## config.mk

```make
export PLATFORM = asap7
export DESIGN_NAME = spi_tx_fifo
export DESIGN_NICKNAME = d
export VERILOG_FILES = /design/src/rtl/spi_pkg.sv /design/src/rtl/spi_fifo_mem.sv /design/src/rtl/spi_tx_fifo.sv
export SDC_FILE = /design/constraint.sdc
export NUM_CORES = 1
export LEC_CHECK = 0
export BUFFER_PORTS_ARGS = -buffer_cell BUFx2_ASAP7_75t_R
export CAP_MARGIN = 20
export CELL_PAD_IN_SITES_DETAIL_PLACEMENT = 0
export CELL_PAD_IN_SITES_GLOBAL_PLACEMENT = 1
export CORE_MARGIN = 0.75
export CORE_UTILIZATION = 52
export CORNER = WC
export CTS_CLUSTER_DIAMETER = 50
export DETAILED_ROUTE_END_ITERATION = 12
export GPL_ROUTABILITY_DRIVEN = 0
export PLACE_DENSITY_LB_ADDON = 0.1
export SLEW_MARGIN = 15
export SYNTH_ARGS = -nofsm -noshare
export SYNTH_HDL_FRONTEND = slang
export SYNTH_SLANG_ARGS = --single-unit
export TNS_END_PERCENT = 30
```

## constraint.sdc

```tcl
# times in ps, capacitances in fF
create_clock -name clk -period 1150 [get_ports clk]
set_clock_uncertainty 15 [all_clocks]
set_input_delay 230 -clock clk [delete_from_list [all_inputs] [get_ports clk]]
set_output_delay 230 -clock clk [all_outputs]
set_load 2 [all_outputs]
```

## src/rtl/spi_pkg.sv

```systemverilog
// Shared SPI definitions: command word type and default TX FIFO sizing.
package spi_pkg;

  localparam int unsigned SPI_WORD_W        = 65;
  localparam int unsigned SPI_TX_FIFO_DEPTH = 16;

  typedef logic [SPI_WORD_W-1:0] spi_word_t;

endpackage

```

## src/rtl/spi_fifo_mem.sv

```systemverilog
// DEPTH x WIDTH register array: one synchronous write port, one asynchronous read port, no reset.
module spi_fifo_mem #(
  parameter int unsigned WIDTH = 65,
  parameter int unsigned DEPTH = 16,
  localparam int unsigned AW   = $clog2(DEPTH)
) (
  input  logic             clk,
  input  logic             we,
  input  logic [AW-1:0]    waddr,
  input  logic [WIDTH-1:0] wdata,
  input  logic [AW-1:0]    raddr,
  output logic [WIDTH-1:0] rdata
);

  logic [WIDTH-1:0] mem [DEPTH];

  always_ff @(posedge clk) begin
    if (we) mem[waddr] <= wdata;
  end

  assign rdata = mem[raddr];

endmodule

```

## src/rtl/spi_tx_fifo.sv

```systemverilog
// First-word-fall-through transmit buffer feeding the SPI master FIFO-TX port.
// Pointers, occupancy, sticky error flags and the registered head word live here.
module spi_tx_fifo
  import spi_pkg::*;
#(
  parameter int unsigned WIDTH = SPI_WORD_W,
  parameter int unsigned DEPTH = SPI_TX_FIFO_DEPTH,
  localparam int unsigned AW   = $clog2(DEPTH)
) (
  input  logic             clk,
  input  logic             reset,
  input  logic             push,
  input  logic [WIDTH-1:0] D_push,
  output logic             full,
  output logic             pndgn,
  output logic [WIDTH-1:0] D_pop,
  input  logic             pop,
  output logic [AW:0]      count,
  input  logic             clr_err,
  output logic             overflow,
  output logic             underflow
);

  localparam logic [AW:0] FULL_CNT = (AW+1)'(DEPTH);

  logic [AW-1:0]    wr_ptr;
  logic [AW-1:0]    rd_ptr;
  logic [AW-1:0]    rd_next;
  logic [AW:0]      count_next;
  logic [AW:0]      remain;
  logic [WIDTH-1:0] rdata;
  logic [WIDTH-1:0] dpop_next;
  logic             push_ok;
  logic             pop_ok;
  logic             drop;
  logic             starve;

  spi_fifo_mem #(
    .WIDTH(WIDTH),
    .DEPTH(DEPTH)
  ) u_mem (
    .clk  (clk),
    .we   (push_ok),
    .waddr(wr_ptr),
    .wdata(D_push),
    .raddr(rd_next),
    .rdata(rdata)
  );

  always_comb begin
    pop_ok  = pop && (count != '0);
    push_ok = push && ((count != FULL_CNT) || pop);
    drop    = push && (count == FULL_CNT) && !pop;
    starve  = pop && (count == '0);
    rd_next = pop_ok ? rd_ptr + AW'(1) : rd_ptr;
    remain  = count - (AW+1)'(pop_ok);

    count_next = count;
    case ({push_ok, pop_ok})
      2'b10:   count_next = count + (AW+1)'(1);
      2'b01:   count_next = count - (AW+1)'(1);
      default: count_next = count;
    endcase

    // If no older word survives this edge, the head is the word being written now;
    // it is not yet readable from the array, so load it from the write data.
    dpop_next = D_pop;
    if (remain == '0) begin
      if (push_ok) dpop_next = D_push;
    end else begin
      dpop_next = rdata;
    end
  end

  always_ff @(posedge clk or posedge reset) begin
    if (reset) begin
      wr_ptr    <= '0;
      rd_ptr    <= '0;
      count     <= '0;
      full      <= 1'b0;
      pndgn     <= 1'b0;
      overflow  <= 1'b0;
      underflow <= 1'b0;
      D_pop     <= '0;
    end else begin
      if (push_ok) wr_ptr <= wr_ptr + AW'(1);
      rd_ptr    <= rd_next;
      count     <= count_next;
      full      <= (count_next == FULL_CNT);
      pndgn     <= (count_next != '0);
      D_pop     <= dpop_next;
      overflow  <= drop   || (overflow  && !clr_err);
      underflow <= starve || (underflow && !clr_err);
    end
  end

endmodule

```

==> impl_metrics.tcl, run 1 <==
set metrics [dict create \
    status "complete, no violations" \
    synth_most_common_cell "AO21x1" \
    cts_max_level 3 \
    period_needed_ps 917 \
    gr-total-overflow 0 \
    wl_m4_mm 3.13 \
    dp_slack_ps 196 \
    dpl.hpwl_mm 15.5 \
    setup_viol 0 \
    dr_total_vias 67380 \
    cts_tree "done" \
    io_buffers 143 \
    drtIter0Drc 1866 \
    cts_buffers 69 \
    synthArstFlopShare 0.0731 \
    rsz0062_at_grt "no" \
    start_util 0.523 \
    wl_m3_mm 12.7 \
    num_rows 151 \
    clock-root-buffer "BUFx8" \
    min_from "overflow$_DFF_PP0_" \
    slew_headroom 0.125 \
    pwr_density_cell_nw_per_um2 6420 \
    ys_ff_latch 1122 \
    cts_setup_buffers 0 \
    stdcell_area_um2 885 \
    cp.required_ps 1249 \
    io_pins 144 \
    max_freq_ghz 1.09 \
    cp_data_arrival_time_ps 1016 \
    synth_top_flop_cell "DFFHQNx1" \
    cts_resized 0 \
    ctsHoldBuffers 0 \
    synth_area_leader_cell "DFFHQNx1" \
    worst_slew_pin_slew_ps 280 \
    grt_pass1_vias 56274 \
    core_area_um2 1670 \
    area_delta_synth_final_pct 1.22 \
    fp.dieW_um 42.5 \
    drive_above_1_share 0.154 \
    slew_viol_final 0 \
    fin_setup_tns_ps 0 \
    r2r_start "count[0]$_DFF_PP0_" \
    grt_start_max_net_pins 94 \
    vias_per_cell 9.59 \
    worstRegToRegCells 9 \
    drc 0 \
    period_share 0.798 \
    synth_area_leaders "DFFHQNx1 35%, AO21x1 14%, NOR2x1 10%" \
    route.final.wire_length_mm 26.2 \
    syn_inst 6954 \
    ys_warn_count 1 \
    holdPathStages 1 \
    clockBufferDepth 3 \
    fin_nets 6661 \
    synth.distinct_cells 45 \
    seq_area_frac_synth 0.382 \
    clkTransAtPathRegs_ps 23 \
    finalWorstSetupSlack_ps 233 \
    track_usage 0.167 \
    die_h_um 42.5 \
    p_leak_nw 9370 \
    clk_latency_ps 157 \
    start_kind "flop" \
    syn_avg_cell_area_um2 0.126 \
    yosys-top-cells-count "1432 x AO21x1, 1047 x NOR2x1, 1040 x DFFHQNx1, 798 x BUFx2, 780 x OR3x1" \
    irDropWorstVdd_uv 2220 \
    path_max_fanout 67 \
    critPathKind "flop to flop" \
    min_to "overflow$_DFF_PP0_" \
    dieArea_um2 1810 \
    slowest_delay_ps 143 \
    crit_path_end_kind "flop" \
    hp-class "flop to flop" \
    wl_m2_mm 9.59 \
    finalHoldViolCount 0 \
    reg2reg_to "D_pop[20]$_DFFE_PP0P_" \
    routed.top_layer "M6" \
    postRouteAntennaNets 0 \
    placed_cell_area_um2 856 \
    clkSinkCount 1122 \
    critPathSlowestCell "AND5x2" \
    grt_pass1_wl_mm 36.8 \
    first_pass_iters 6 \
    yosysTopAreaCellShare 0.347 \
    maxCapViolations 0 \
    antenna_cells 0 \
    syn_area_um2 875 \
    rrSetupSlack_ps 233 \
    wl_per_cell_um 3.73 \
    crit_path_cell_trace "AND5x2 > NOR3x1 > XOR2x2 > INVx6 > BUFx5 > OA21x2 > AND4x1 > NAND2x1 > AO32x1" \
]
## sequential cells by signal, summed over array words and instances, names as in the netlist
name and cells:
rd_ptr 4, pndgn 1, D_pop 65, underflow 1, full 1, overflow 1
u_mem.mem 1040, count 5, wr_ptr 4
## cells in the final DEF, fill, tap and decap left out, drive strengths merged
master | synthesis | routed
AND2 | 50 | 50
NAND3 | 2 | 2
AO22 | 48 | 48
AO21 | 1432 | 1432
OR4 | 14 | 14
OA221 | 48 | 48
AO32 | 121 | 121
INV | 93 | 105
OA21 | 258 | 258
NOR3 | 3 | 3
AND3 | 305 | 305
OA222 | 19 | 19
NAND2 | 76 | 76
XNOR2 | 8 | 8
TIEHI | 1 | 82
BUF | 860 | 460
AOI21 | 65 | 65
AND4 | 114 | 114
DFFASRHQN | 82 | 82
OR3 | 780 | 780
NOR2 | 1048 | 1048
DFFHQN | 1040 | 1040
OAI22 | 1 | 1
OR2 | 22 | 22
FA | 1 | 1
AND5 | 15 | 15
AO31 | 1 | 1
AO211 | 6 | 6
OA211 | 122 | 122
OA31 | 1 | 1
OA33 | 1 | 1
AO221 | 251 | 251
XOR2 | 1 | 1
OAI21 | 65 | 65
## critical path, delay by kind of cell, from the launching register on
family | cells | cell delay [ps]
flops | 1 | 131
xor+xnor | 1 | 129
buf+inv | 2 | 205
compound gates | 2 | 82
simple gates | 4 | 257
## cells by family (layout without fill, tap and decap cells)
logic type,after synthesis,count (layout),share of synthesized area
adder cells (fa/ha/maj),1,1,0.000233
XOR/XNOR,9,9,0.00165
AND/OR/NAND/NOR,2429,2429,0.246
AO/OA/AOI/OAI,2439,2439,0.291
buffers and inverters,953,565,0.0782
flip-flops,1122,1122,0.382
other,1,82,0.0000500
## stage by stage
step,util,std cells,power (mW),hold WS [ps]
global placement,0.512,6895,4.92,67.7
CTS,0.530,7025,5.65,60.8
global route,0.530,7025,5.85,59.8
detailed placement,0.512,6897,4.93,69.8
finish,0.530,7025,5.69,72.2
floorplan,-,7035,4.63,63.8
## per-layer routing
layer  GRT usage  vias to the layer above
M1             -                    24060
M2         0.400                    37912
M3         0.343                     5050
M4        0.0358                      354
M5        0.0352                        4
M6             0                        0
M7             0                        -
## final cells by class
class                           instances  area [um^2]
Clock inverter                         12         1.24
Timing Repair Buffer                  344         30.7
Sequential cell                      1122          334
Fill cell                            8627          786
Clock buffer                          116         28.1
Tie cell                               82         3.59
Multi-Input combinational cell       4878          472
Tap cell                              378         11.0
Inverter                               93         4.37
## power by group
part / total (mW) / switching (mW) / internal (mW)
Combinational: 2.72 / 1.27 / 1.45
Sequential: 2.23 / 0.402 / 1.82
Clock: 0.737 / 0.338 / 0.399
## worst max-delay path by stage
stage / startpoint / endpoint / slack [ps] / cells after the start
after floorplan: pop / pndgn$_DFF_PP0_ / 437 / 11
after global placement: pop / D_pop[23]$_DFFE_PP0P_ / 194 / 10
after detailed placement: pop / D_pop[21]$_DFFE_PP0P_ / 196 / 10
after CTS: count[0]$_DFF_PP0_ / D_pop[20]$_DFFE_PP0P_ / 252 / 9
after global routing: count[0]$_DFF_PP0_ / D_pop[21]$_DFFE_PP0P_ / 219 / 9
final: count[0]$_DFF_PP0_ / D_pop[20]$_DFFE_PP0P_ / 233 / 9
No activity file was read; power rests on OpenSTA's default activity.
==> run 2: changes to the inputs <==
CORE_UTILIZATION = 46   (was 52)
clock period = 750 ps   (was 1150 ps; I/O delays follow)
==> run 2 against run 1 <==
Maximum frequency is 31% higher. Highest routed layer unchanged. Combinational power is 55% higher. Worst hold slack got worse by 38 ps. Critical endpoint is now D_pop[41]$_DFFE_PP0P_. Die area is 13% higher.
==> impl_metrics.tcl, run 2 (synthesis results as in run 1) <==
set metrics [dict create \
    cts_buffers 69 \
    holdPathStages 3 \
    area_delta_synth_final_pct 3.49 \
    rrSetupSlack_ps 47 \
    fill_cells 9634 \
    regMostFlops "u_mem.mem" \
    clockBufferDepth 3 \
    stdcell_area_um2 905 \
    placed_cell_area_um2 866 \
    slew_headroom 0.156 \
    grt_start_max_net_pins 83 \
    start_kind "flop" \
    wl_per_cell_um 3.75 \
    setup_viol 0 \
    routed.top_layer "M6" \
    p_sw_mw 3.10 \
    dr_total_vias 67881 \
    dp_slack_ps 47.6 \
    first_pass_iters 5 \
    route.final.wire_length_mm 26.8 \
    rsz0062_at_grt "no" \
    cts_setup_buffers 0 \
    min_from "clr_err" \
    slew_viol_final 0 \
    p_int_mw 5.90 \
    crit_path_start "count[2]$_DFF_PP0_" \
    clock-root-buffer "BUFx16f" \
    gr-total-overflow 0 \
    finalHoldViolCount 0 \
    antenna_cells 0 \
    grt_pass1_vias 56868 \
    clkTransAtPathRegs_ps 25 \
    drtIter0Drc 1848 \
    p_leak_nw 9850 \
    largest_reg_flops 1040 \
    critPathKind "flop to flop" \
    total_power_mw 9.01 \
    dieArea_um2 2030 \
    path_max_fanout 19 \
    dpl.hpwl_mm 16.5 \
    max_freq_ghz 1.42 \
    num_rows 161 \
    cp.required_ps 832 \
    status "complete, no violations" \
    power_frac_clock 0.154 \
    final_cell_mix "1430 x AO21x1, 1047 x NOR2x1, 1040 x DFFHQNx1" \
    seq_power_share 0.378 \
    worstRegToRegCells 8 \
    swShare 0.344 \
    crit_path_end_kind "flop" \
    finalWorstSetupSlack_ps 47.3 \
    pwr_density_cell_nw_per_um2 9950 \
    final_util 0.478 \
    clk_latency_ps 138 \
    grt_pass1_wl_mm 37.5 \
    period_share 0.937 \
    io_buffers 143 \
    track_usage 0.151 \
    fin_nets 6748 \
    wl_m2_mm 10.2 \
    maxCapViolations 0 \
    cts_tree "done" \
    core_area_um2 1890 \
    r2r_start "count[2]$_DFF_PP0_" \
    fin_setup_tns_ps 0 \
    period_needed_ps 703 \
    start_util 0.462 \
    largestRegisters "u_mem.mem (1040), D_pop (65), count (5)" \
    final_common_cell "AO21x1" \
    irDropWorstVdd_uv 5110 \
    drc 0 \
    wl_m4_mm 2.79 \
    io_pins 144 \
    drive_above_1_share 0.165 \
    worst_slew_pin_slew_ps 270 \
    die_h_um 45.1 \
    postRouteAntennaNets 0 \
    fp.dieW_um 45.1 \
    hp-class "input port to flop" \
    cts_max_level 3 \
    cp_data_arrival_time_ps 784 \
    wl_m3_mm 13.0 \
    clkSinkCount 1122 \
    vias_per_cell 9.51 \
    p_comb_frac 0.468 \
]
run 2: changes by cell type in the layout (fill, tap and decap cells not counted), moves of 2 or more:
cell,previous run,this run
BUFx5,54,39
BUFx2,230,262
INVx3,6,8
BUFx3,41,54
BUFx24,5,68
BUFx10,6,8
BUFx8,11,0
BUFx4f,14,17
BUFx16f,62,9
BUFx6f,36,88
INVx8,5,3
run 2: routing by layer:
| metal | global-route usage | vias up |
|---|---|---|
| M7 | 0 | - |
| M6 | 0.000572 | 0 |
| M5 | 0.0280 | 7 |
| M4 | 0.0318 | 340 |
| M3 | 0.311 | 4723 |
| M2 | 0.363 | 38578 |
| M1 | - | 24233 |
run 2: power groups by stage:
stage                     Combinational [mW]  Clock, mW  Sequential, mW
after floorplan                         3.73          0            3.37
after global placement                  4.15          0            3.44
after detailed placement                4.17          0            3.44
after CTS                               4.19       1.39            3.40
after global routing                    4.39       1.44            3.46
final                                   4.22       1.39            3.41
run 2: repair_timing:
action	CTS	global route
gates resized for setup	0	0
hold buffers	1	0
endpoints found under the hold margin	1	0
run 2: final timing paths:
path                                    endpoint
max                        D_pop[41]$_DFFE_PP0P_
min                           overflow$_DFF_PP0_
max reg2reg                D_pop[41]$_DFFE_PP0P_
min reg2reg                   overflow$_DFF_PP0_
max in group asynchronous  D_pop[15]$_DFFE_PP0P_
min in group asynchronous  D_pop[52]$_DFFE_PP0P_
run 2: metrics by stage:
step	hold WS, ps	cells
floorplan	63.8	7035
global placement	69.8	7007
detailed placement	68.3	7007
CTS	20.8	7135
global route	24.4	7136
finish	33.8	7136
run 2: worst max-delay path, cell delays in order (launching register included):
cell         delay (ps)
DFFASRHQNx1          98
AND5x2               76
BUFx2                71
OA211x2              64
AO21x2              105
BUFx3                86
AO221x1              59
NAND2x1              21
AO32x1               37
run 2: cell type report:
cell class              count  area, um^2  share of cell area
clock buffers             115        36.8              0.0407
repair buffers            431        40.7              0.0450
clock inverters            12        1.68             0.00185
multi-input cells        4878         472               0.521
flip-flops and latches   1122         334               0.369
inverters                  93        4.37             0.00483
tie cells                  82        3.59             0.00396
well taps                 403        11.8              0.0130
==> run 3: changes to the inputs <==
CELL_PAD_IN_SITES_DETAIL_PLACEMENT = unset   (was 0)
CELL_PAD_IN_SITES_GLOBAL_PLACEMENT = unset   (was 1)
CORE_UTILIZATION = 52   (was 46)
PLACE_DENSITY = 0.73   (was unset)
PLACE_DENSITY_LB_ADDON = unset   (was 0.1)
==> run 3 against run 2 <==
Via count shrank 0.17%. Combinational power shrank 0.9%. Sequential share of layout area grew 0.55 points. Clock-buffer cell count shrank 14. Power shrank 3.6%. Register-to-register slack lost 2 ps. Die area shrank 11%. Flip-flop and latch count is the same. Critical endpoint is now D_pop[22]$_DFFE_PP0P_. Largest cell class unchanged.
==> impl_metrics.tcl, run 3 (synthesis results as in run 1) <==
set metrics [dict create \
    track_usage 0.153 \
    finalHoldViolCount 0 \
    start_util 0.523 \
    slew_headroom 0.176 \
    seq_power_share 0.393 \
    path_max_fanout 31 \
    io_buffers 143 \
    min_from "D_push[47]" \
    fin_setup_tns_ps 0 \
    power_frac_clock 0.126 \
    r2r_start "count[2]$_DFF_PP0_" \
    multiInputGateArea_um2 472 \
    cts_tree "done" \
    regMostFlops "u_mem.mem" \
    largestRegisters "u_mem.mem (1040), D_pop (65), count (5)" \
    max_freq_ghz 1.42 \
    reg2reg_to "D_pop[22]$_DFFE_PP0P_" \
    fp.dieW_um 42.5 \
    cts_buffers 61 \
    crit_path_end_kind "flop" \
    clk_latency_ps 172 \
    cts_setup_buffers 0 \
    hp-class "input port to flop" \
    pwr_density_cell_nw_per_um2 9730 \
    final_common_cell "AO21x1" \
    area_delta_synth_final_pct 1.97 \
    gr-total-overflow 0 \
    status "complete, no violations" \
    worst-path-buf-inv 3 \
    final_util 0.534 \
    holdPathStages 2 \
    crit_path_cell_trace "AND5x2 > BUFx2 > NOR2x2 > BUFx2 > NAND2x2 > BUFx2 > OA21x2 > AND4x1 > NAND2x1 > AO32x1" \
    worstRegToRegCells 10 \
    antenna_cells 0 \
    fin_nets 6720 \
    io_pins 144 \
    drtIter0Drc 2072 \
    fill_cells 8395 \
    cpMostUsedCell "BUFx2" \
    grt_pass1_vias 57842 \
    regArea_um2 334 \
    drive_above_1_share 0.161 \
    ctsHoldBuffers 3 \
    final_cell_mix "1430 x AO21x1, 1047 x NOR2x1, 1040 x DFFHQNx1" \
    irDropWorstVdd_uv 4710 \
    drc 0 \
    p_sw_mw 3.05 \
    worst_slew_pin_slew_ps 264 \
    first_pass_iters 6 \
    cts_max_level 2 \
    die_h_um 42.5 \
    setup_viol 0 \
    period_share 0.940 \
    route.final.wire_length_mm 24.0 \
    p_comb_frac 0.482 \
    core_area_um2 1670 \
    slowest_delay_ps 94 \
    postRouteAntennaNets 0 \
    cp.required_ps 879 \
    swShare 0.351 \
    slew_viol_final 0 \
    maxCapViolations 0 \
    critPathSlowestCell "AND5x2" \
    clock-root-buffer "BUFx8" \
    min_to "u_mem.mem[12][47]$_DFFE_PP_" \
    dr_total_vias 67768 \
    p_leak_nw 9580 \
    wl_per_cell_um 3.40 \
    clkTransAtPathRegs_ps 33 \
    clockBufferDepth 3 \
    cp_data_arrival_time_ps 834 \
    start_kind "flop" \
    cts_resized 0 \
    largest_reg_flops 1040 \
    rsz0062_at_grt "no" \
    period_needed_ps 705 \
    vias_per_cell 9.57 \
    p_int_mw 5.62 \
    dpl.hpwl_mm 14.7 \
    grt_start_max_net_pins 92 \
    num_rows 151 \
    grt_pass1_wl_mm 34.7 \
    critPathTopFamily "buffers and inverters" \
    critPathKind "flop to flop" \
    rrSetupSlack_ps 45 \
    clkSinkCount 1122 \
    dieArea_um2 1810 \
]
-- run 3: layout make-up --
class | count | share of cell area
repair buffers | 411 | 0.0437
clock buffers | 101 | 0.0297
flip-flops and latches | 1122 | 0.375
inverters | 93 | 0.00490
well taps | 378 | 0.0124
tie cells | 82 | 0.00402
clock inverters | 14 | 0.00132
multi-input cells | 4878 | 0.529
-- run 3: through the flow --
| stage | hold slack [ps] | worst slack (ps) | instances | instance area [um^2] | total power, mW |
|---|---|---|---|---|---|
| after floorplan | 63.8 | 117 | 7035 | 878 | 7.10 |
| after global placement | 82.0 | 70.1 | 6956 | 863 | 7.50 |
| after detailed placement | 81.9 | 71.1 | 6958 | 863 | 7.55 |
| after CTS | 21.0 | 61.9 | 7076 | 891 | 8.62 |
| after global routing | 20.1 | 35.1 | 7079 | 892 | 8.92 |
| final | 31.5 | 45.3 | 7079 | 892 | 8.68 |
-- run 3: per-layer routing --
layer | vias up | wire, um | GRT usage
M5 | 12 | 728 | 0.0305
M4 | 440 | 3720 | 0.0397
M1 | 24173 | - | -
M7 | - | 0 | 0
M3 | 6107 | 11700 | 0.316
M6 | 0 | 8 | 0
M2 | 37036 | 7890 | 0.359
-- run 3: worst max path at each step --
stage / from / end / slack (ps) / cells after the start
CTS: count[3]$_DFF_PP0_ / D_pop[22]$_DFFE_PP0P_ / 62 / 10
floorplan: pop / pndgn$_DFF_PP0_ / 117 / 11
global route: count[3]$_DFF_PP0_ / u_mem.mem[8][42]$_DFFE_PP_ / 35 / 9
global placement: pop / D_pop[31]$_DFFE_PP0P_ / 70 / 8
finish: count[2]$_DFF_PP0_ / D_pop[22]$_DFFE_PP0P_ / 45 / 10
detailed placement: pop / D_pop[31]$_DFFE_PP0P_ / 71 / 8
-- run 3: power groups by stage --
stage | clock, mW | sequential, mW | combinational [mW]
2_1_floorplan | 0 | 3.37 | 3.73
3_3_place_gp | 0 | 3.44 | 4.07
3_5_place_dp | 0 | 3.44 | 4.11
4_1_cts | 1.09 | 3.40 | 4.13
5_1_grt | 1.13 | 3.45 | 4.33
6_report | 1.09 | 3.41 | 4.18
